This design was run with a modified .lib file in place of the original IHP SG13G2 PDK's. Gate delays, capacitances and power were changed (see the excerpt below), so these are not the results of the original IHP SG13G2. The PDK's .lef, .gds and wire RC files are unchanged.

--- config.mk ---
export PLATFORM = ihp-sg13g2
export DESIGN_NAME = trade_z_seq
export DESIGN_NICKNAME = d
export VERILOG_FILES = /design/src/rtl/trade_z_seq.sv
export SDC_FILE = /design/constraint.sdc
export NUM_CORES = 1
export LEC_CHECK = 0
export ABC_AREA = 1
export BUFFER_PORTS_ARGS = -buffer_cell sg13g2_buf_4
export CAP_MARGIN = 20
export CORE_MARGIN = 20
export CORE_UTILIZATION = 40
export DETAILED_ROUTE_END_ITERATION = 16
export LIB_FILES = /design/modified/sg13g2_stdcell_typ_1p20V_25C.lib
export PLACE_DENSITY_LB_ADDON = 0.25
export SYNTH_ARGS = -nofsm -noshare
export SYNTH_HDL_FRONTEND = slang
export SYNTH_SLANG_ARGS = --single-unit
--- constraint.sdc ---
create_clock -name clk -period 5.3 [get_ports clk]
set_input_delay 0.53 -clock clk [delete_from_list [all_inputs] [get_ports clk]]
set_output_delay 0.53 -clock clk [all_outputs]
set_load 0.05 [all_outputs]
--- src/rtl/trade_z_seq.sv ---
// Multi-cycle Z-score trade signal: iterative sqrt of the variance, then a restoring
// divide of |sample - mean| << FRAC_W by the stddev, with a post-signal cooldown.
module trade_z_seq #(
   parameter int unsigned DATA_W       = 8,
   parameter int unsigned FRAC_W       = 8,
   parameter int unsigned Z_THRESHOLD  = 100,
   parameter int unsigned HOLD_RESULTS = 2
) (
   input  logic                       clk,
   input  logic                       rst,
   input  logic                       in_valid,
   output logic                       in_ready,
   input  logic [DATA_W-1:0]          mean,
   input  logic [DATA_W-1:0]          sample,
   input  logic [2*DATA_W-1:0]        sqr_mean,
   output logic                       out_valid,
   output logic [DATA_W+FRAC_W-1:0]   z_score,
   output logic                       buy_signal,
   output logic                       sell_signal
);

   localparam int unsigned Z_W    = DATA_W + FRAC_W;
   localparam int unsigned CNT_W  = $clog2(Z_W + 1);
   localparam int unsigned COOL_W = (HOLD_RESULTS > 0) ? $clog2(HOLD_RESULTS + 1) : 1;

   typedef enum logic [1:0] {StIdle, StSqrt, StDiv, StDone} state_e;

   state_e              state_q, state_d;
   logic                rdy_q;
   logic [DATA_W-1:0]   mean_q, mean_d, sample_q, sample_d;
   logic [DATA_W-1:0]   root_q, root_d, rem_q, rem_d, drem_q, drem_d;
   logic [2*DATA_W-1:0] rad_q, rad_d, sq;
   logic [Z_W-1:0]      dq_q, dq_d, z_q, z_d, quot, z_new;
   logic [CNT_W-1:0]    cnt_q, cnt_d;
   logic [COOL_W-1:0]   cool_q, cool_d;
   logic                ov_q, ov_d, buy_q, buy_d, sell_q, sell_d;

   logic [DATA_W+1:0]   r_shift, r_trial;
   logic                r_ge;
   logic [DATA_W:0]     d_shift;
   logic                d_ge;
   logic [DATA_W-1:0]   diff;
   logic                hit;

   assign sq = {{DATA_W{1'b0}}, mean} * {{DATA_W{1'b0}}, mean};

   // Sqrt step: remainder stays below 2^DATA_W until the final step, whose remainder is dropped.
   assign r_shift = {rem_q, rad_q[2*DATA_W-1 -: 2]};
   assign r_trial = {root_q, 2'b01};
   assign r_ge    = r_shift >= r_trial;

   assign d_shift = {drem_q, dq_q[Z_W-1]};
   assign d_ge    = d_shift >= {1'b0, root_q};
   assign quot    = {dq_q[Z_W-2:0], d_ge};
   assign z_new   = (root_q == '0) ? '0 : quot;
   assign hit     = z_new > Z_W'(Z_THRESHOLD);

   assign diff     = (sample_q > mean_q) ? sample_q - mean_q : mean_q - sample_q;
   assign in_ready = (state_q == StIdle) && rdy_q;

   always_comb begin
      state_d  = state_q;
      mean_d   = mean_q;
      sample_d = sample_q;
      root_d   = root_q;
      rem_d    = rem_q;
      rad_d    = rad_q;
      drem_d   = drem_q;
      dq_d     = dq_q;
      cnt_d    = cnt_q;
      cool_d   = cool_q;
      z_d      = z_q;
      ov_d     = ov_q;
      buy_d    = buy_q;
      sell_d   = sell_q;
      unique case (state_q)
         StIdle: begin
            if (in_valid && in_ready) begin
               mean_d   = mean;
               sample_d = sample;
               rad_d    = (sqr_mean < sq) ? '0 : sqr_mean - sq;
               rem_d    = '0;
               root_d   = '0;
               cnt_d    = '0;
               state_d  = StSqrt;
            end
         end
         StSqrt: begin
            rem_d  = r_ge ? DATA_W'(r_shift - r_trial) : r_shift[DATA_W-1:0];
            root_d = {root_q[DATA_W-2:0], r_ge};
            rad_d  = {rad_q[2*DATA_W-3:0], 2'b00};
            cnt_d  = cnt_q + CNT_W'(1);
            if (cnt_q == CNT_W'(DATA_W - 1)) begin
               cnt_d   = '0;
               drem_d  = '0;
               dq_d    = {diff, {FRAC_W{1'b0}}};
               state_d = StDiv;
            end
         end
         StDiv: begin
            drem_d = d_ge ? DATA_W'(d_shift - {1'b0, root_q}) : d_shift[DATA_W-1:0];
            dq_d   = quot;
            cnt_d  = cnt_q + CNT_W'(1);
            if (cnt_q == CNT_W'(Z_W - 1)) begin
               state_d = StDone;
               ov_d    = 1'b1;
               z_d     = z_new;
               if (cool_q != '0) begin
                  buy_d  = 1'b0;
                  sell_d = 1'b0;
                  cool_d = cool_q - COOL_W'(1);
               end else begin
                  buy_d  = hit && (sample_q < mean_q);
                  sell_d = hit && (sample_q > mean_q);
                  if (hit && (sample_q != mean_q)) cool_d = COOL_W'(HOLD_RESULTS);
               end
            end
         end
         StDone: begin
            ov_d    = 1'b0;
            buy_d   = 1'b0;
            sell_d  = 1'b0;
            state_d = StIdle;
         end
         default: state_d = StIdle;
      endcase
   end

   always_ff @(posedge clk or negedge rst) begin
      if (!rst) begin
         state_q  <= StIdle;
         rdy_q    <= 1'b0;
         mean_q   <= '0;
         sample_q <= '0;
         root_q   <= '0;
         rem_q    <= '0;
         rad_q    <= '0;
         drem_q   <= '0;
         dq_q     <= '0;
         cnt_q    <= '0;
         cool_q   <= '0;
         z_q      <= '0;
         ov_q     <= 1'b0;
         buy_q    <= 1'b0;
         sell_q   <= 1'b0;
      end else begin
         state_q  <= state_d;
         rdy_q    <= 1'b1;
         mean_q   <= mean_d;
         sample_q <= sample_d;
         root_q   <= root_d;
         rem_q    <= rem_d;
         rad_q    <= rad_d;
         drem_q   <= drem_d;
         dq_q     <= dq_d;
         cnt_q    <= cnt_d;
         cool_q   <= cool_d;
         z_q      <= z_d;
         ov_q     <= ov_d;
         buy_q    <= buy_d;
         sell_q   <= sell_d;
      end
   end

   assign out_valid   = ov_q;
   assign z_score     = z_q;
   assign buy_signal  = buy_q;
   assign sell_signal = sell_q;

endmodule

--- ihp-sg13g2_excerpts/config.mk ---
# Some lines of ihp-sg13g2/config.mk
# The design's config.mk overrides what is set with ?=.
export DONT_USE_CELLS += \
sg13g2_lgcp_1 \
sg13g2_sighold \
sg13g2_slgcp_1 \
sg13g2_dfrbp_2
export IO_PLACER_V ?= Metal2
export IO_PLACER_H ?= Metal3
export CORE_MARGIN ?= 17.5
export PLACE_DENSITY ?= 0.65
export MIN_ROUTING_LAYER    ?= Metal2
export MAX_ROUTING_LAYER    ?= Metal5
--- ihp-sg13g2_excerpts/tech.lef ---
# Some lines of ihp-sg13g2/lef/sg13g2_tech.lef
LAYER Metal2
  TYPE ROUTING ;
  DIRECTION VERTICAL ;
  PITCH 0.48 ;
  WIDTH 0.20 ;
END Metal2
LAYER Metal3
  TYPE ROUTING ;
  DIRECTION HORIZONTAL ;
  PITCH 0.42 ;
  WIDTH 0.20 ;
END Metal3
LAYER Metal4
  TYPE ROUTING ;
  DIRECTION VERTICAL ;
  PITCH 0.48 ;
  WIDTH 0.20 ;
END Metal4
LAYER Metal5
  TYPE ROUTING ;
  DIRECTION HORIZONTAL ;
  PITCH 0.42 ;
  WIDTH 0.20 ;
END Metal5
# Some lines of ihp-sg13g2/lef/sg13g2_stdcell.lef
SITE CoreSite
  CLASS CORE ;
  SIZE 0.48 BY 3.78 ;
END CoreSite
--- ihp-sg13g2_excerpts/setRC.tcl ---
# Some lines of ihp-sg13g2/setRC.tcl
# Resistance in kohm and capacitance in pF, per um of wire. Final timing uses extracted values instead.
set_layer_rc -layer Metal2 -resistance 2.53519E-03 -capacitance 1.69121E-04
set_layer_rc -layer Metal3 -resistance 1.54329E-03 -capacitance 1.82832E-04
set_layer_rc -layer Metal4 -resistance 6.31424E-04 -capacitance 1.66454E-04
set_layer_rc -layer Metal5 -resistance 6.84051E-04 -capacitance 8.57431E-05
set_wire_rc -signal -resistance 2.07259E-03 -capacitance 1.73072E-04
set_wire_rc -clock -resistance 2.48603E-03 -capacitance 1.44812E-04
--- ihp-sg13g2_excerpts/modified/cells.lib ---
/* modified .lib: these are not the original PDK's values */
/* Excerpt of the modified library that the flow read. Cells: for some kinds of gate, the type with
   the most instances after synthesis of the first run. It also covers part of the worst setup path
   after synthesis of the first run. Delay tables are given for some arcs of that path, cut to the
   rows and columns near its slews and loads. Where several tables fit an arc's edges, the slowest
   sets its delay; tables that set no delay on this path are left out. The other tables are samples,
   cut to their first index points. Other cells, attributes and tables are omitted. */
/* /design/modified/sg13g2_stdcell_typ_1p20V_25C.lib (modified) */
library (sg13g2_stdcell_typ_1p20V_25C) {
  delay_model : table_lookup;
  capacitive_load_unit (1,pf);
  leakage_power_unit : "1pW";
  time_unit : "1ns";
  voltage_unit : "1V";
  input_threshold_pct_fall : 50;
  input_threshold_pct_rise : 50;
  nom_voltage : 1.2;
  output_threshold_pct_fall : 50;
  output_threshold_pct_rise : 50;
  slew_lower_threshold_pct_fall : 20;
  slew_lower_threshold_pct_rise : 20;
  slew_upper_threshold_pct_fall : 80;
  slew_upper_threshold_pct_rise : 80;
  power_lut_template (POWER_7x7ds1) {
    variable_1 : input_transition_time;
    variable_2 : total_output_net_capacitance;
  }
  lu_table_template (TIMING_DELAY_7x7ds1) {
    variable_1 : input_net_transition;
    variable_2 : total_output_net_capacitance;
  }
  power_lut_template (passive_POWER_7x1ds1) {
    variable_1 : input_transition_time;
  }
  cell (sg13g2_a21o_1) {
    area : 12.7008;
    cell_leakage_power : 132.969;
    pin (X) {
      direction : "output";
      function : "((A1*A2)+B1)";
      max_capacitance : 0.3;
    }
    pin (A1) {
      direction : "input";
      capacitance : 0.00394049;
      rise_capacitance : 0.00392947;
      fall_capacitance : 0.00395153;
    }
    pin (A2) {
      direction : "input";
      capacitance : 0.00407064;
      rise_capacitance : 0.00413452;
      fall_capacitance : 0.00400676;
    }
    pin (B1) {
      direction : "input";
      capacitance : 0.00381586;
      rise_capacitance : 0.00390914;
      fall_capacitance : 0.0037226;
    }
  }
  cell (sg13g2_a21oi_2) {
    area : 14.5152;
    pin (Y) {
      direction : "output";
      function : "!((A1*A2)+B1)";
      max_capacitance : 0.6;
      timing () {
        related_pin : "A1";
        timing_sense : negative_unate;
        timing_type : combinational;
        cell_fall (TIMING_DELAY_7x7ds1) {
          index_1 ("0.0966, 0.174, 0.3294, 0.6408");
          index_2 ("0.001, 0.0468");
          values ( \
            "0.0630867, 0.173903", \
            "0.0798586, 0.210364", \
            "0.102909, 0.268158", \
            "0.135039, 0.354279" \
          );
        }
      }
    }
    pin (A1) {
      direction : "input";
      capacitance : 0.00842891;
      rise_capacitance : 0.00834926;
      fall_capacitance : 0.00850854;
    }
    pin (A2) {
      direction : "input";
      capacitance : 0.00881641;
      rise_capacitance : 0.00894847;
      fall_capacitance : 0.00868434;
    }
    pin (B1) {
      direction : "input";
      capacitance : 0.00817816;
      rise_capacitance : 0.00838339;
      fall_capacitance : 0.00797291;
    }
  }
  cell (sg13g2_and2_1) {
    area : 9.072;
    cell_leakage_power : 83.9421;
    pin (X) {
      direction : "output";
      function : "(A*B)";
      max_capacitance : 0.3;
      timing () {
        related_pin : "A";
        timing_sense : positive_unate;
        timing_type : combinational;
        cell_rise (TIMING_DELAY_7x7ds1) {
          index_1 ("0.0186, 0.0966, 0.174");
          index_2 ("0.001, 0.0234");
          values ( \
            "0.0636456, 0.129679", \
            "0.0945477, 0.161515", \
            "0.114827, 0.182587" \
          );
        }
      }
    }
    pin (A) {
      direction : "input";
      capacitance : 0.00289852;
      rise_capacitance : 0.00290058;
      fall_capacitance : 0.00289644;
    }
    pin (B) {
      direction : "input";
      capacitance : 0.00289118;
      rise_capacitance : 0.00295203;
      fall_capacitance : 0.00283032;
    }
  }
  cell (sg13g2_buf_1) {
    area : 7.2576;
    cell_leakage_power : 63.9839;
    pin (X) {
      direction : "output";
      function : "A";
      max_capacitance : 0.3;
    }
    pin (A) {
      direction : "input";
      capacitance : 0.002535;
      rise_capacitance : 0.00256786;
      fall_capacitance : 0.00250214;
    }
  }
  cell (sg13g2_buf_8) {
    area : 23.5872;
    pin (X) {
      direction : "output";
      function : "A";
      max_capacitance : 2.4;
      timing () {
        related_pin : "A";
        timing_sense : positive_unate;
        timing_type : combinational;
        cell_rise (TIMING_DELAY_7x7ds1) {
          index_1 ("0.0186, 0.0966");
          index_2 ("0.001, 0.1872");
          values ( \
            "0.0413441, 0.0952461", \
            "0.0693221, 0.124094" \
          );
        }
      }
    }
    pin (A) {
      direction : "input";
      capacitance : 0.00959367;
      rise_capacitance : 0.00975391;
      fall_capacitance : 0.00943345;
    }
  }
  cell (sg13g2_dfrbpq_1) {
    area : 48.9888;
    cell_leakage_power : 541.147;
    pin (Q) {
      direction : "output";
      function : "IQ";
      max_capacitance : 0.3;
      timing () {
        related_pin : "CLK";
        timing_sense : non_unate;
        timing_type : rising_edge;
        cell_rise (TIMING_DELAY_7x7ds1) {
          index_1 ("0.0186, 0.0966, 0.174");
          index_2 ("0.001, 0.0234, 0.039");
          values ( \
            "0.121923, 0.172814, 0.2066", \
            "0.151229, 0.202568, 0.236445", \
            "0.171251, 0.222495, 0.256363" \
          );
        }
      }
    }
    pin (CLK) {
      direction : "input";
      capacitance : 0.00351749;
      rise_capacitance : 0.00377107;
      fall_capacitance : 0.00322165;
      internal_power () {
        rise_power (passive_POWER_7x1ds1) {
          index_1 ("0.0186, 0.0966");
          values ( \
            "0.0201052, 0.0194021" \
          );
        }
      }
    }
    pin (D) {
      direction : "input";
      capacitance : 0.00180292;
      rise_capacitance : 0.0017901;
      fall_capacitance : 0.00181574;
    }
    pin (RESET_B) {
      direction : "input";
      capacitance : 0.00646006;
      rise_capacitance : 0.00647267;
      fall_capacitance : 0.00644954;
    }
    ff (IQ,IQN) {
      clear : "RESET_B'";
      clocked_on : "CLK";
      next_state : "D";
    }
  }
  cell (sg13g2_inv_1) {
    area : 5.4432;
    cell_leakage_power : 68.0435;
    pin (Y) {
      direction : "output";
      function : "!(A)";
      max_capacitance : 0.3;
    }
    pin (A) {
      direction : "input";
      capacitance : 0.00329757;
      rise_capacitance : 0.00335708;
      fall_capacitance : 0.00323807;
    }
  }
  cell (sg13g2_inv_2) {
    area : 7.2576;
    pin (Y) {
      direction : "output";
      function : "!(A)";
      max_capacitance : 0.6;
      timing () {
        related_pin : "A";
        timing_sense : negative_unate;
        timing_type : combinational;
        cell_rise (TIMING_DELAY_7x7ds1) {
          index_1 ("0.0186, 0.0966, 0.174");
          index_2 ("0.001, 0.0468, 0.078");
          values ( \
            "0.0126961, 0.0598545, 0.0905598", \
            "0.0239011, 0.0899684, 0.121905", \
            "0.0293418, 0.113675, 0.149444" \
          );
        }
      }
    }
    pin (A) {
      direction : "input";
      capacitance : 0.00652611;
      rise_capacitance : 0.00664286;
      fall_capacitance : 0.00640935;
    }
  }
  cell (sg13g2_mux2_1) {
    area : 18.144;
    cell_leakage_power : 189.681;
    pin (X) {
      direction : "output";
      function : "(!S*A0)+(S*A1)";
      max_capacitance : 0.3;
      timing () {
        related_pin : "A0";
        timing_sense : positive_unate;
        timing_type : combinational;
        cell_rise (TIMING_DELAY_7x7ds1) {
          index_1 ("0.0186, 0.0966, 0.174");
          index_2 ("0.001, 0.0234");
          values ( \
            "0.0567666, 0.107509", \
            "0.0822841, 0.133266", \
            "0.0996486, 0.151272" \
          );
        }
      }
    }
    pin (A0) {
      direction : "input";
      capacitance : 0.00350349;
      rise_capacitance : 0.00355699;
      fall_capacitance : 0.00344998;
    }
    pin (A1) {
      direction : "input";
      capacitance : 0.00363461;
      rise_capacitance : 0.00368789;
      fall_capacitance : 0.00358132;
    }
    pin (S) {
      direction : "input";
      capacitance : 0.00636339;
      rise_capacitance : 0.0064217;
      fall_capacitance : 0.00630508;
    }
  }
  cell (sg13g2_nand2_1) {
    area : 7.2576;
    cell_leakage_power : 52.8096;
    pin (Y) {
      direction : "output";
      function : "!(A*B)";
      max_capacitance : 0.3;
      internal_power () {
        related_pin : "B";
        rise_power (POWER_7x7ds1) {
          index_1 ("0.0186, 0.0966");
          index_2 ("0.001, 0.0234");
          values ( \
            "0.00276214, 0.00297105", \
            "0.00254612, 0.00277829" \
          );
        }
      }
    }
    pin (A) {
      direction : "input";
      capacitance : 0.00378057;
      rise_capacitance : 0.00383521;
      fall_capacitance : 0.00372593;
    }
    pin (B) {
      direction : "input";
      capacitance : 0.00390134;
      rise_capacitance : 0.0040558;
      fall_capacitance : 0.00374686;
    }
  }
  cell (sg13g2_nand3_1) {
    area : 9.072;
    pin (Y) {
      direction : "output";
      function : "!(A*B*C)";
      max_capacitance : 0.3;
      timing () {
        related_pin : "A";
        timing_sense : negative_unate;
        timing_type : combinational;
        cell_rise (TIMING_DELAY_7x7ds1) {
          index_1 ("0.0186, 0.0966");
          index_2 ("0.001, 0.0234");
          values ( \
            "0.0225444, 0.0786607", \
            "0.0433789, 0.116484" \
          );
        }
      }
    }
    pin (A) {
      direction : "input";
      capacitance : 0.0037725;
      rise_capacitance : 0.00381962;
      fall_capacitance : 0.00372538;
    }
    pin (B) {
      direction : "input";
      capacitance : 0.00394243;
      rise_capacitance : 0.00408053;
      fall_capacitance : 0.00380433;
    }
    pin (C) {
      direction : "input";
      capacitance : 0.00390271;
      rise_capacitance : 0.00406133;
      fall_capacitance : 0.0037441;
    }
  }
  cell (sg13g2_nor2_1) {
    area : 7.2576;
    cell_leakage_power : 71.3142;
    pin (Y) {
      direction : "output";
      function : "!(A+B)";
      max_capacitance : 0.3;
    }
    pin (A) {
      direction : "input";
      capacitance : 0.00325353;
      rise_capacitance : 0.00322303;
      fall_capacitance : 0.00328402;
    }
    pin (B) {
      direction : "input";
      capacitance : 0.00312339;
      rise_capacitance : 0.00320226;
      fall_capacitance : 0.00304451;
    }
  }
  cell (sg13g2_nor2_2) {
    area : 10.8864;
    pin (Y) {
      direction : "output";
      function : "!(A+B)";
      max_capacitance : 0.3;
      timing () {
        related_pin : "B";
        timing_sense : negative_unate;
        timing_type : combinational;
        cell_rise (TIMING_DELAY_7x7ds1) {
          index_1 ("0.0186, 0.0966, 0.174");
          index_2 ("0.001, 0.0234");
          values ( \
            "0.0366519, 0.117194", \
            "0.0608702, 0.157226", \
            "0.0733323, 0.190703" \
          );
        }
      }
    }
    pin (A) {
      direction : "input";
      capacitance : 0.00620955;
      rise_capacitance : 0.00616063;
      fall_capacitance : 0.00625847;
    }
    pin (B) {
      direction : "input";
      capacitance : 0.00599662;
      rise_capacitance : 0.0061537;
      fall_capacitance : 0.00583954;
    }
  }
  cell (sg13g2_o21ai_1) {
    area : 9.072;
    cell_leakage_power : 77.2504;
    pin (Y) {
      direction : "output";
      function : "!((A1+A2)*B1)";
      max_capacitance : 0.3;
      timing () {
        related_pin : "A2";
        timing_sense : negative_unate;
        timing_type : combinational;
        cell_rise (TIMING_DELAY_7x7ds1) {
          index_1 ("0.0186, 0.0966");
          index_2 ("0.001, 0.0234");
          values ( \
            "0.0660867, 0.244491", \
            "0.0993241, 0.284751" \
          );
        }
      }
      internal_power () {
        related_pin : "B1";
        rise_power (POWER_7x7ds1) {
          index_1 ("0.0186, 0.0966, 0.174");
          index_2 ("0.001, 0.0234, 0.039");
          values ( \
            "0.00229577, 0.00299195, 0.00298162", \
            "0.00208786, 0.002672, 0.00272482", \
            "0.00228886, 0.0024759, 0.00266074" \
          );
        }
      }
    }
    pin (A1) {
      direction : "input";
      capacitance : 0.0052259;
      rise_capacitance : 0.00536948;
      fall_capacitance : 0.00508233;
    }
    pin (A2) {
      direction : "input";
      capacitance : 0.00517793;
      rise_capacitance : 0.00546769;
      fall_capacitance : 0.00488817;
    }
    pin (B1) {
      direction : "input";
      capacitance : 0.00497493;
      rise_capacitance : 0.00511441;
      fall_capacitance : 0.00483544;
    }
  }
  cell (sg13g2_or2_1) {
    area : 9.072;
    cell_leakage_power : 66.6391;
    pin (X) {
      direction : "output";
      function : "(A+B)";
      max_capacitance : 0.3;
      timing () {
        related_pin : "A";
        timing_sense : positive_unate;
        timing_type : combinational;
        cell_rise (TIMING_DELAY_7x7ds1) {
          index_1 ("0.0186, 0.0966, 0.174");
          index_2 ("0.001, 0.0234, 0.039");
          values ( \
            "0.049039, 0.106437, 0.144223", \
            "0.0813714, 0.139224, 0.177057", \
            "0.102222, 0.160832, 0.198629" \
          );
        }
      }
    }
    pin (A) {
      direction : "input";
      capacitance : 0.00271563;
      rise_capacitance : 0.00270523;
      fall_capacitance : 0.00272601;
    }
    pin (B) {
      direction : "input";
      capacitance : 0.00252683;
      rise_capacitance : 0.00258386;
      fall_capacitance : 0.0024698;
    }
  }
  cell (sg13g2_tiehi) {
    area : 7.2576;
    cell_leakage_power : 35.4203;
    pin (L_HI) {
      direction : "output";
      function : "1";
    }
  }
  cell (sg13g2_xnor2_1) {
    area : 14.5152;
    cell_leakage_power : 157.761;
    pin (Y) {
      direction : "output";
      function : "!(A^B)";
      max_capacitance : 0.3;
    }
    pin (A) {
      direction : "input";
      capacitance : 0.00837647;
      rise_capacitance : 0.00842592;
      fall_capacitance : 0.00832701;
    }
    pin (B) {
      direction : "input";
      capacitance : 0.00758158;
      rise_capacitance : 0.00761332;
      fall_capacitance : 0.00754984;
    }
  }
  cell (sg13g2_xor2_1) {
    area : 14.5152;
    pin (X) {
      direction : "output";
      function : "(A^B)";
      max_capacitance : 0.3;
      timing () {
        related_pin : "B";
        timing_sense : positive_unate;
        timing_type : combinational;
        when : "!A";
        cell_rise (TIMING_DELAY_7x7ds1) {
          index_1 ("0.0186, 0.0966, 0.174");
          index_2 ("0.001, 0.0234");
          values ( \
            "0.101059, 0.274518", \
            "0.143338, 0.319729", \
            "0.172082, 0.348575" \
          );
        }
      }
    }
    pin (A) {
      direction : "input";
      capacitance : 0.00856045;
      rise_capacitance : 0.00866234;
      fall_capacitance : 0.00845855;
    }
    pin (B) {
      direction : "input";
      capacitance : 0.00765206;
      rise_capacitance : 0.00777299;
      fall_capacitance : 0.00753113;
    }
  }
}
Results with the modified .lib:
==> Use of the excerpt's cells after synthesis of the first run <==
{ "synth_cell_usage": {"columns": ["cell", "count", "area_um2"], "rows": [
  ["nand2_1", 328, 2380.5],
  ["inv_1", 181, 985.2],
  ["o21ai_1", 132, 1197.5],
  ["nand3_1", 110, 997.9],
  ["dfrbpq_1", 101, 4947.9],
  ["xnor2_1", 36, 522.5],
  ["buf_1", 24, 174.2],
  ["a21o_1", 22, 279.4],
  ["inv_2", 18, 130.6],
  ["xor2_1", 15, 217.7],
  ["nor2_1", 14, 101.6],
  ["buf_8", 9, 212.3],
  ["or2_1", 7, 63.5],
  ["nor2_2", 6, 65.3],
  ["a21oi_2", 3, 43.5],
  ["and2_1", 3, 27.2],
  ["mux2_1", 2, 36.3],
  ["tiehi", 1, 7.3],
  ["other types (15)", 162, 1848.7],
  ["all cells", 1174, 14239.3]
]} }

==> Worst setup path after synthesis of the first run, arc by arc <==
No wires, ideal clock.
{ "synth_launch": {"kind": "in2reg", "input_arrival_ns": 0.5300} }
{ "synth_path_arcs": {"columns": ["cell", "arc", "edges", "input_transition_ns", "load_pF", "arc_delay_ns", "t_out_ns"], "rows": [
  ["buf_8", "A -> X", "fall -> fall", 0.0000, 0.0363, 0.0492, 0.5792],
  ["nand2_2", "B -> Y", "fall -> rise", 0.0211, 0.0078, 0.0310, 0.6102],
  ["xor2_1", "B -> X", "rise -> rise", 0.0259, 0.0206, 0.2573, 0.8675],
  ["a21oi_2", "A1 -> Y", "rise -> fall", 0.2654, 0.0107, 0.1255, 0.9930],
  ["nor2_2", "B -> Y", "fall -> rise", 0.0889, 0.0110, 0.1007, 1.0936],
  ["inv_1", "A -> Y", "rise -> fall", 0.0869, 0.0049, 0.0357, 1.1293],
  ["o21ai_1", "A2 -> Y", "fall -> rise", 0.0244, 0.0116, 0.1533, 1.2826],
  ["xor2_1", "B -> X", "rise -> rise", 0.1705, 0.0117, 0.2553, 1.5379],
  ["xnor2_1", "B -> Y", "rise -> rise", 0.1824, 0.0220, 0.3292, 1.8671],
  ["nand2_2", "A -> Y", "rise -> fall", 0.3010, 0.0049, 0.0780, 1.9450],
  ["o21ai_1", "A2 -> Y", "fall -> rise", 0.0606, 0.0034, 0.1032, 2.0482],
  ["inv_1", "A -> Y", "rise -> fall", 0.0855, 0.0074, 0.0414, 2.0896],
  ["nand3_1", "A -> Y", "fall -> rise", 0.0294, 0.0083, 0.0445, 2.1341],
  ["a21o_2", "A2 -> X", "rise -> rise", 0.0565, 0.0074, 0.1164, 2.2505],
  ["nand2_2", "A -> Y", "rise -> fall", 0.0345, 0.0102, 0.0468, 2.2972],
  ["inv_2", "A -> Y", "fall -> rise", 0.0428, 0.0081, 0.0244, 2.3217],
  ["nand3_1", "B -> Y", "rise -> fall", 0.0202, 0.0109, 0.1002, 2.4219],
  ["nand2_2", "A -> Y", "fall -> rise", 0.1017, 0.0250, 0.0773, 2.4992],
  ["buf_8", "A -> X", "rise -> rise", 0.0646, 0.0385, 0.0688, 2.5680],
  ["nand3_1", "A -> Y", "rise -> fall", 0.0254, 0.0072, 0.0743, 2.6423],
  ["nand2b_2", "B -> Y", "fall -> rise", 0.0770, 0.0074, 0.0404, 2.6827],
  ["nand2_2", "A -> Y", "rise -> fall", 0.0321, 0.0064, 0.0384, 2.7211],
  ["inv_2", "A -> Y", "fall -> rise", 0.0300, 0.0018, 0.0152, 2.7363]
]} }
{ "synth_capture": {"arrival_time_ns": 2.7363, "t_required_ns": 5.2124, "setup_slack_ns": 2.4761} }

Results with the modified .lib:
==> out/metrics.cfg, run 1 <==
[run_status]
status = complete, but fails checks
violations = max-fanout violations

[pwr]
seqPwrFrac_pct = 45.6
p_sw_share_pct = 28.3
p_switching_mw = 1.67
p_int_mw = 4.22
clkPwrFrac_pct = 15.5
leakage_nw = 811
p_per_area_nw_per_um2 = 379
power_frac_comb_pct = 38.9
peakVddDrop_mv = 15.6

[clocking]
max-clock-path-buffers = 2
cts_tree = done
clock_sinks = 101
cts-htree-levels = 4
cts_resized = 0
path_clk_slew_ps = 20
cts_setup_buffers = 0
cts_root_buf = buf_8
holdBufCountCts = 0
clk_latency_ps = 230
numCtsBuffers = 17

[floorplan]
taps = 0
die_w_um = 229
num_rows = 49
dieArea_um2 = 52300
core-area_um2 = 34900
io_pins = 55
start_util_pct = 40.9
die_height_um = 229

[worst_setup_path]
worst-path-buf-inv = 6
cp_cell_sequence = buf_4 -> nand2_2 -> xor2_1 -> a21oi_2 -> nor2_2 -> inv_1 -> o21ai_1 -> xor2_1 -> xnor2_1 -> nand2_2 -> o21ai_1 -> inv_1 -> nand3_1 -> a21o_2 -> nand2_2 -> inv_2 -> nand3_1 -> nand2_2 -> buf_1 -> nand3_1 -> nand2b_1 -> nand2_1 -> inv_1
critPathCaptureType = flip-flop
cp_top_family = XOR/XNOR gates
critPathKind = in2reg
regToRegEndpoint = cool_q[1]
cp.required_ps = 5440
arrival_ps = 3170
cpMaxStageDelayCell = xnor2_1
crit_path_frequent_cell = nand2_2
r2r_cells = 19
r2r-start = root_q[0]
cp_slowest_stage_delay_ps = 390
cp_max_fo = 8
start_kind = input port
r2r_setup_slack_ps = 3180

[detailed_routing]
wl_per_cell_um = 19.6
wl_mm = 24.8
drt_iter0_markers = 253
dr.pass1.iters = 4
drc = 0
wl_metal2_mm = 13.6
avgViaCountPerCell = 5.52
vias = 6980
drtAntennaViolNets = 0
metal3_length_mm = 10.5
metal4_length_um = 580

[layout]
num_antenna_cells = 0
drive_above_1_share_pct = 13.3
stdcell_count = 1264
fillers = 2225
area_growth_pct = 9.34
nets = 1290
final_area_um2 = 15600

[grt]
grt_max_degree = 17
grt_util_all_layers_pct = 6.43
grt_pass1_vias = 7083
antenna_found_initial = 0
grt-ovfl-total = 0
grt_first_pass_wirelength_mm = 41.2

[synth]
synth_most_common_cell = nand2_1
synth_cell_types = 33
syn_inst = 1174
synth_fp_nets = 1209
yosys_warnings = 1
synth_top_cell_area_share_pct = 34.7
synth.cells.most_frequent = 328 x nand2_1, 181 x inv_1, 132 x o21ai_1
ys_ff_latch = 101
synth.yosys.seq_area_share_pct = 34.7
syn_avg_cell_area_um2 = 12.1
synth_area_um2 = 14200
yosys_most_used_dff = dfrbpq_1
yosysTopAreaCell = dfrbpq_1
ys_top_cells_by_area = dfrbpq_1 35%, nand2_1 17%, o21ai_1 8.4%

[placement]
pre_cts_ws_ps = 2040
dp.final_hpwl_mm = 20.3
gp_congestion = 0.492
io_buffers = 54
placed_area_um2 = 14800
dp_cells = 1236

[min_path]
hp-start = rad_q[0]
hold_path.class = reg2reg
worstHoldEndpoint = rad_q[0]
min_path_cells = 2

[sta]
drv_fanout = 1
setup_tns_ps = 0
max_freq_mhz = 330
worst_pin_slew_ps = 367
finalCriticalPeriod_ps = 3030
setup_violations = 0
fin_crit_sh_pct = 57.2
skew_ps = 15.5
holdWs_ps = 242
maxSlewHeadroom_pct = 85.4
fin_ws_ps = 2270
hold_viol = 0
rsz0062_at_grt = no
slew_viol_final = 0

[run]
drv_cap = 0

-- metrics by stage --
stage / total power [mW] / util [%]
detailed placement: 5.00 / 42.4
CTS: 5.93 / 44.7
floorplan: 4.71 / -
global route: 6.20 / 44.7
finish: 5.90 / 44.7
global placement: 4.98 / 42.4
-- worst reg2reg max path, stage delays in order, from the launching register on --
cell	delay [ps]
dfrbpq_1	200
nand2b_1	120
a21oi_1	150
a21oi_1	140
nand2_1	60
o21ai_1	110
nand2_1	60
o21ai_1	110
nand2_1	60
o21ai_1	120
nand2_1	60
nand2_1	60
nand2_1	70
nand3_1	250
nand2_1	110
inv_1	40
o21ai_1	130
inv_1	70
nand3_1	50
o21ai_1	50
-- routing by layer --
layer	up-vias	share of wire, %	track usage (%)
Metal3	90	43	9.97
Metal5	-	0	0
Metal2	2984	55	16.4
Metal1	3906	-	-
Metal4	0	2.3	0.0929
-- worst max path at each step --
| stage | startpoint | endpoint | slack (ps) | depth (start not counted) |
|---|---|---|---|---|
| 2_1_floorplan | mean[2] | rad_q[5] | 2480 | 23 |
| 3_3_place_gp | mean[6] | rad_q[4] | 2090 | 23 |
| 3_5_place_dp | mean[6] | rad_q[5] | 2040 | 23 |
| 4_1_cts | mean[6] | rad_q[2] | 2260 | 23 |
| 5_1_grt | mean[5] | rad_q[1] | 1970 | 40 |
| 6_report | mean[6] | rad_q[4] | 2270 | 23 |
-- power groups by stage --
stage | logic [mW] | registers, mW | clock network, mW
after floorplan | 2.06 | 2.65 | 0
after global placement | 2.28 | 2.70 | 0
after detailed placement | 2.29 | 2.70 | 0
after CTS | 2.31 | 2.69 | 0.927
after global routing | 2.53 | 2.71 | 0.957
final | 2.29 | 2.69 | 0.914
-- placed cells by master, fill, tap and decap left out, types with 4 or more instances in the layout --
cell type,count
a21o_1,22
a21oi_1,14
a22oi_1,4
buf_1,48
buf_16,16
buf_4,54
dfrbpq_1,101
inv_1,192
inv_2,18
nand2_1,328
nand2_2,54
nand2b_1,39
nand2b_2,10
nand3_1,110
nand3b_1,8
nand4_1,6
nor2_1,14
nor2_2,6
nor2b_1,5
nor3_1,7
o21ai_1,132
or2_1,7
xnor2_1,36
xor2_1,15
-- cell type report --
type | instances | area, um^2 | share of cell area (%)
flip-flops and latches | 101 | 4950 | 31.8
repair buffers | 102 | 1130 | 7.27
clock inverters | 11 | 59.9 | 0.385
tie cells | 1 | 7.26 | 0.0466
inverters | 202 | 1150 | 7.38
multi-input cells | 830 | 7520 | 48.3
clock buffers | 17 | 749 | 4.81
-- kinds of logic (layout without fill, tap and decap cells) --
logic type	Yosys count	after routing	synth area share (%)
DFF	101	101	34.7
muxes	2	2	0.255
AOI/OAI and AO/OA	176	176	12.0
and+or+nand+nor	601	601	35.4
other	1	1	0.0510
buffers and inverters	242	332	12.4
xor gates and xnor gates	51	51	5.20
-- registers in the layout, indices dropped and copies added, names as in the netlist --
register and flops:
mean_q 8, drem_q 8, rdy_q 1, dq_q 16, buy_signal 1, rad_q 16, cool_q 2, cnt_q 5
sample_q 8, root_q 8, out_valid 1, sell_signal 1, rem_q 8, z_score 16, state_q 2
(Power assumes the default switching activity.)
==> run 2, diff against run 1 <==
--- a/config.mk
+++ b/config.mk
@@ -5,7 +5,7 @@
 export SDC_FILE = /design/constraint.sdc
 export NUM_CORES = 1
 export LEC_CHECK = 0
-export ABC_AREA = 1
+export ABC_AREA = 0
 export BUFFER_PORTS_ARGS = -buffer_cell sg13g2_buf_4
 export CAP_MARGIN = 20
 export CORE_MARGIN = 20
==> constraint.sdc (replaced) <==
create_clock -name clk -period 2.8 [get_ports clk]
set_input_delay 0.28 -clock clk [delete_from_list [all_inputs] [get_ports clk]]
set_output_delay 0.28 -clock clk [all_outputs]
set_load 0.05 [all_outputs]
Results with the modified .lib:
==> run 2 against run 1 <==
Net effect: the flow still finishes with violations (max-fanout violations); register-to-register slack got worse by 2900 ps; combinational power increased by 16%; flip-flop and latch count unchanged; routed wire length increased by 14%; critical path depth unchanged; die area decreased by 2.3%; via count increased by 12%; critical path type unchanged; critical endpoint is now rad_q[8]; largest cell class unchanged.
==> out/metrics.cfg, run 2 <==
[clocking]
cts_tree = done
cts_root_buf = buf_8
path_clk_slew_ps = 20  ; about the same
clk_latency_ps = 230  ; about the same
max-clock-path-buffers = 2  ; unchanged
holdBufCountCts = 0  ; unchanged
numCtsBuffers = 17  ; unchanged
cts-htree-levels = 4  ; unchanged
clock_sinks = 101  ; unchanged

[run_status]
status = complete, but fails checks
violations = max-fanout violations

[sta]
worst_pin_slew_ps = 436  ; +68.6 ps
max_freq_mhz = 357
hold_viol = 0  ; unchanged
maxSlewHeadroom_pct = 82.6  ; -2.7 points
rsz0062_at_grt = yes
fin_crit_sh_pct = 100
slew_viol_final = 0  ; unchanged
setup_tns_ps = 0  ; unchanged
finalCriticalPeriod_ps = 2800
skew_ps = 10.1  ; -5.36 ps
setup_violations = 0  ; unchanged
drv_fanout = 1  ; unchanged

[placement]
gp_congestion = 0.483  ; -1.7%
dp.final_hpwl_mm = 22.6  ; +11%
io_buffers = 54  ; unchanged

[pwr]
leakage_nw = 724  ; -11%
p_per_area_nw_per_um2 = 528  ; +39%
power_frac_comb_pct = 29.6  ; -9.3 points
seqPwrFrac_pct = 51.1  ; +5.5 points
p_switching_mw = 2.02  ; +21%
clkPwrFrac_pct = 19.4  ; +3.9 points
p_sw_share_pct = 22.5  ; -5.8 points
peakVddDrop_mv = 12.2  ; -22%
p_int_mw = 6.94  ; +64%

[worst_setup_path]
start_kind = input port
r2r_cells = 16  ; -3
cpMaxStageDelayCell = xor2_1
cp_slowest_stage_delay_ps = 220  ; -170 ps
arrival_ps = 2910  ; -260 ps
crit_path_frequent_cell = o21ai_1
cp_cell_sequence = buf_4 -> buf_2 -> or2_1 -> a221oi_1 -> a21o_1 -> xnor2_1 -> o21ai_1 -> xor2_1 -> buf_2 -> o21ai_1 -> nor4_2 -> buf_2 -> o21ai_1 -> xor2_1 -> buf_1 -> or2_1 -> o21ai_1 -> buf_2 -> o21ai_1 -> buf_2 -> a21oi_2 -> buf_4 -> o21ai_1
critPathKind = in2reg
cp_max_fo = 8  ; unchanged
critPathCaptureType = flip-flop
cp.required_ps = 2910  ; -2530 ps

[run]
drv_cap = 0  ; unchanged

[grt]
grt_util_all_layers_pct = 7.39  ; +0.95 points
top_usage_layer = Metal2
grt-ovfl-total = 0  ; unchanged
grtUsagemetal4_pct = 0  ; -0.093 points
metal3_usage_pct = 11.1  ; +1.1 points
antenna_found_initial = 0  ; unchanged
metal2_usage_pct = 19.4  ; +3.0 points
grt_first_pass_wirelength_mm = 46.4  ; +12%
grt_max_degree = 17  ; unchanged
grt_pass1_vias = 7704  ; +8.8%

[layout]
fillers = 2061  ; -7.4%
multiInputGateArea_um2 = 7810  ; +3.8%
regArea_um2 = 4950  ; unchanged
num_antenna_cells = 0  ; unchanged
nets = 1325  ; +2.7%
layout_common_cells = 223 x buf_1, 128 x o21ai_1, 103 x nand2_1
drive_above_1_share_pct = 9.93  ; -3.4 points
area_growth_pct = 22.4
final_common_cell = buf_1
fin_util_pct = 50.3  ; +5.6 points

[detailed_routing]
drtAntennaViolNets = 0  ; unchanged
avgViaCountPerCell = 5.99  ; +8.5%
vias = 7786  ; +12%
drt_iter0_markers = 394  ; +56%
dr.pass1.iters = 4  ; unchanged
wl_per_cell_um = 21.8  ; +11%
wl_mm = 28.3  ; +14%
drc = 0  ; unchanged

[floorplan]
die_height_um = 226  ; -1.1%
core-area_um2 = 33700  ; -3.3%
dieArea_um2 = 51100  ; -2.3%
num_rows = 48  ; -2.0%
start_util_pct = 41.1  ; +0.23 points
die_w_um = 226  ; -1.1%
io_pins = 55  ; unchanged
taps = 0  ; unchanged

[synth]
synth_most_common_cell = o21ai_1
synth.cells.most_frequent = 128 x o21ai_1, 103 x nand2_1, 101 x dfrbpq_1
syn_avg_cell_area_um2 = 13.5  ; +11%
synth_top_cell_area_share_pct = 35.7  ; +0.98 points
yosysTopAreaCell = dfrbpq_1
ys_top_cells_by_area = dfrbpq_1 36%, o21ai_1 8.4%, xnor2_1 5.6%
yosys_warnings = 1  ; unchanged
synth_fp_nets = 1062  ; -12%
synth_cell_types = 36  ; +9.1%
synth.yosys.seq_area_share_pct = 35.7  ; +0.98 points
yosys_most_used_dff = dfrbpq_1
syn_inst = 1027  ; -13%
synth_area_um2 = 13800  ; -2.7%
ys_ff_latch = 101  ; unchanged

[min_path]
hold_path.class = in2reg
min_path_cells = 2  ; unchanged

[run 2: changes by cell type in the layout (fill, tap and decap cells not counted), sizes merged, moves of 17 or more]
cell / before / now
nand2: 382 / 105
buf: 119 / 342
inv: 213 / 82
nand3: 110 / 42
a21oi: 17 / 73
nor2: 20 / 76
a22oi: 4 / 55
nand2b: 49 / 24
a221oi: 0 / 22
and2: 3 / 25
mux2: 2 / 20
xnor2: 36 / 53
[run 2: what timing repair did]
action / in CTS / in global routing
gates resized for setup: 0 / 20
setup endpoints to repair: 1 / 26
pin swaps: 1 / 32
setup buffers: 2 / 20
[run 2: final timing paths]
kind,slack [ps],start,end
worst max-delay path,0.4,mean[0],rad_q[8]
worst min-delay path,190,sample[0],sample_q[0]
worst max register to register,250,dq_q[15],sell_signal
worst min register to register,250,drem_q[5],drem_q[5]
max in group asynchronous,1930,rst,rem_q[2]
min in group asynchronous,210,rst,sample_q[6]
[run 2: cell type report]
| type | count | area share (%) |
|---|---|---|
| clock buffers | 17 | 4.42 |
| clock inverters | 11 | 0.353 |
| inverters | 71 | 2.28 |
| multi-input cells | 773 | 46.0 |
| flip-flops and latches | 101 | 29.2 |
| tie cells | 1 | 0.0428 |
| repair buffers | 325 | 17.7 |
[run 2: per-layer routing]
metal / part of all wire [%] / routed length [um]
Metal5: 0 / 0
Metal4: 2.9 / 809
Metal3: 41 / 11600
Metal2: 56 / 15900
[run 2: logic make-up after synthesis]
logic type / count (synthesis) / share of synthesized area [%]
other: 1 / 0.0524
DFF: 101 / 35.7
and+or+nand+nor: 372 / 23.3
buffers and inverters: 152 / 7.95
xor gates and xnor gates: 82 / 8.60
muxes: 20 / 2.62
AOI/OAI and AO/OA: 299 / 21.8
[run 2: worst max-delay path, delay by kind of cell]
kind | cells | cell delay (ps)
AO/OA/AOI/OAI | 9 | 1100
XOR/XNOR | 3 | 540
buffers and inverters | 8 | 640
AND/OR/NAND/NOR | 3 | 370
[run 2: power by group through the flow]
| stage | Sequential (mW) | Combinational (mW) | Clock [mW] |
|---|---|---|---|
| after global placement | 4.59 | 2.53 | 0 |
| after global routing | 4.60 | 2.90 | 1.82 |
| after floorplan | 4.52 | 2.08 | 0 |
| after detailed placement | 4.60 | 2.56 | 0 |
| after CTS | 4.58 | 2.58 | 1.76 |
| final | 4.57 | 2.65 | 1.74 |
[run 2: stage by stage]
stage               hold WS (ps)  setup slack [ps]  cells  power [mW]  instance area (um^2)
floorplan                    230              -561   1027        6.60                 13800
global placement             241              -182   1249        7.13                 15800
detailed placement           245              -237   1249        7.16                 15800
CTS                          175              25.5   1279        8.92                 16700
global route                 165              -193   1299        9.32                 17000
finish                       194             0.404   1299        8.96                 17000
==> run 3, diff against run 2 <==
--- a/config.mk
+++ b/config.mk
@@ -11,6 +11,7 @@
 export CORE_MARGIN = 20
 export CORE_UTILIZATION = 40
 export DETAILED_ROUTE_END_ITERATION = 16
+export GPL_TIMING_DRIVEN = 0
 export LIB_FILES = /design/modified/sg13g2_stdcell_typ_1p20V_25C.lib
 export PLACE_DENSITY_LB_ADDON = 0.25
 export SYNTH_ARGS = -nofsm -noshare
==> constraint.sdc (replaced) <==
create_clock -name clk -period 3.04 [get_ports clk]
set_input_delay 0.304 -clock clk [delete_from_list [all_inputs] [get_ports clk]]
set_output_delay 0.304 -clock clk [all_outputs]
set_load 0.05 [all_outputs]
Results with the modified .lib:
==> run 3 against run 2 <==
Net effect: via count increased by 8.8%; register-to-register slack hardly changed; flip-flop and latch count did not move; the run ends with max-fanout violations, negative setup slack unresolved; sequential share of layout area shrank 1.6 points; final area grew 5.7%; critical path type unchanged.
==> out/metrics.cfg, run 3 (same netlist as run 2, synthesis figures left out) <==
[run_status]
status = complete, but fails checks
violations = max-fanout violations, negative setup slack

[layout]
layout_common_cells = 226 x buf_1, 128 x o21ai_1, 101 x dfrbpq_1
fillers = 1933  ; -6.2%
multiInputGateArea_um2 = 7930  ; +1.6%
final_area_um2 = 17900  ; +5.7%
drive_above_1_share_pct = 14.3  ; +4.4 points
regArea_um2 = 4950  ; unchanged
num_antenna_cells = 0  ; unchanged
area_growth_pct = 29.4
stdcell_count = 1339  ; +3.1%
nets = 1365  ; +3.0%
final_common_cell = buf_1

[detailed_routing]
vias = 8475  ; +8.8%
avgViaCountPerCell = 6.33  ; +5.6%
wl_mm = 33.1  ; +17%
metal4_length_mm = 2.28  ; +180%
wl_per_cell_um = 24.7  ; +13%
dr.pass1.iters = 5  ; +1
metal3_length_mm = 13.6  ; +17%
drt_iter0_markers = 617  ; +57%
wl_metal2_mm = 17.1  ; +7.7%
drc = 0  ; unchanged
drtAntennaViolNets = 0  ; unchanged

[worst_setup_path]
r2r_cells = 18  ; +2
crit_path_frequent_cell = buf_1
critPathCaptureType = flip-flop
cp_slowest_stage_delay_ps = 210  ; about the same
cp.required_ps = 3160  ; +250 ps
critPathKind = in2reg
r2r-start = root_q[0]
cpMaxStageDelayCell = xnor2_1
cp_max_fo = 8  ; unchanged
start_kind = input port
arrival_ps = 3280  ; +370 ps
r2r_setup_slack_ps = 240  ; about the same
regToRegEndpoint = drem_q[6]

[sta]
worst_pin_slew_ps = 529  ; +93.4 ps
max_freq_mhz = 316
slew_viol_final = 0  ; unchanged
maxSlewHeadroom_pct = 78.9  ; -3.7 points
setup_violations = 3  ; +3
skew_ps = 7.46  ; -2.64 ps
finalCriticalPeriod_ps = 3160
fin_ws_ps = -120  ; -120 ps
drv_fanout = 1  ; unchanged
hold_viol = 0  ; unchanged
rsz0062_at_grt = yes
fin_crit_sh_pct = 104

[pwr]
p_switching_mw = 1.99  ; -1.3%
p_per_area_nw_per_um2 = 480  ; -9.1%
power_frac_comb_pct = 33.1  ; +3.5 points
peakVddDrop_mv = 5.72  ; -53%
p_sw_share_pct = 23.1  ; +0.60 points
seqPwrFrac_pct = 48.3  ; -2.8 points
power_mw = 8.61  ; -3.9%
p_int_mw = 6.62  ; -4.6%
leakage_nw = 708  ; -2.2%
clkPwrFrac_pct = 18.6  ; -0.8 points

[floorplan]
start_util_pct = 41.1  ; unchanged
die_height_um = 226  ; unchanged
num_rows = 48  ; unchanged
die_w_um = 226  ; unchanged
core-area_um2 = 33700  ; unchanged
io_pins = 55  ; unchanged
taps = 0  ; unchanged
dieArea_um2 = 51100  ; unchanged

[placement]
dp.final_hpwl_mm = 23.9  ; +5.9%
dp_cells = 1155  ; -7.5%
placed_area_um2 = 15100  ; -4.3%
pre_cts_ws_ps = -1480  ; -1240 ps
io_buffers = 51  ; -5.6%
gp_congestion = 0.488  ; +0.95%

[grt]
antenna_found_initial = 0  ; unchanged
grt_pass1_vias = 7958  ; +3.3%
grt_max_degree = 17  ; unchanged
grt-ovfl-total = 0  ; unchanged
grt_first_pass_wirelength_mm = 50.7  ; +9.4%
grt_util_all_layers_pct = 8.23  ; +0.84 points

[min_path]
min_path_cells = 2  ; unchanged
hold_path.class = in2reg
hp-start = sample[7]
worstHoldEndpoint = sample_q[7]

[clocking]
max-clock-path-buffers = 2  ; unchanged
cts_tree = done
cts-htree-levels = 4  ; unchanged
clock_sinks = 101  ; unchanged
path_clk_slew_ps = 20  ; about the same
clk_latency_ps = 230  ; about the same
cts_root_buf = buf_8
numCtsBuffers = 17  ; unchanged

[run]
drv_cap = 0  ; unchanged

run 3: cell types whose count changed in the layout (fill, tap and decap cells not counted), sizes merged:
cell and delta:
buf +40
run 3: worst max-delay path by stage:
stage                     end  cells after the start  startpoint
floorplan           rad_q[12]                     17     mean[1]
global placement     rad_q[8]                     18     mean[0]
detailed placement   rad_q[5]                     20     mean[7]
CTS                 rad_q[10]                     34     mean[6]
global route        rad_q[10]                     36     mean[0]
finish              rad_q[10]                     36     mean[5]
run 3: cell type report:
type,count,area share [%]
buffer,80,4.76
clock buffer,17,4.18
clock inverter,11,0.334
inverter,71,2.17
multi-input combinational,773,44.2
sequential,101,27.6
tie,1,0.0405
timing repair buffer,285,16.7
run 3: what timing repair did:
item                       CTS  global route
setup endpoints to repair   16            26
gates resized for setup     46            99
pin swaps                   38            73
setup buffers              126            47
hold buffers                 0             0
run 3: power groups by stage:
| stage | Sequential [mW] | Clock (mW) | Combinational, mW |
|---|---|---|---|
| after floorplan | 4.16 | 0 | 1.92 |
| after global placement | 4.18 | 0 | 2.26 |
| after detailed placement | 4.18 | 0 | 2.37 |
| after CTS | 4.16 | 1.62 | 2.65 |
| after global routing | 4.18 | 1.67 | 3.07 |
| final | 4.16 | 1.60 | 2.85 |
run 3: metal layers:
metal / part of all wire, % / vias up / track usage, %
Metal4: 6.9 / 6 / 0.404
Metal5: 0.16 / - / 0
Metal3: 41 / 381 / 12.2
Metal2: 52 / 3845 / 21.4
Metal1: - / 4243 / -
run 3: metrics by stage:
stage | hold WS (ps) | TNS (ps) | utilization [%]
after floorplan | 230 | -5020 | -
after global placement | 239 | -17210 | 43.3
after detailed placement | 244 | -21610 | 44.9
after CTS | 215 | -53.4 | 50.7
after global routing | 204 | -1750 | 53.2
final | 222 | -252 | 53.2
run 3: worst max-delay path, delay by kind of cell:
| kind | cells | cell delay [ps] |
|---|---|---|
| buf+inv | 24 | 1310 |
| simple gates | 1 | 100 |
| xor+xnor | 4 | 710 |
| compound gates | 7 | 860 |
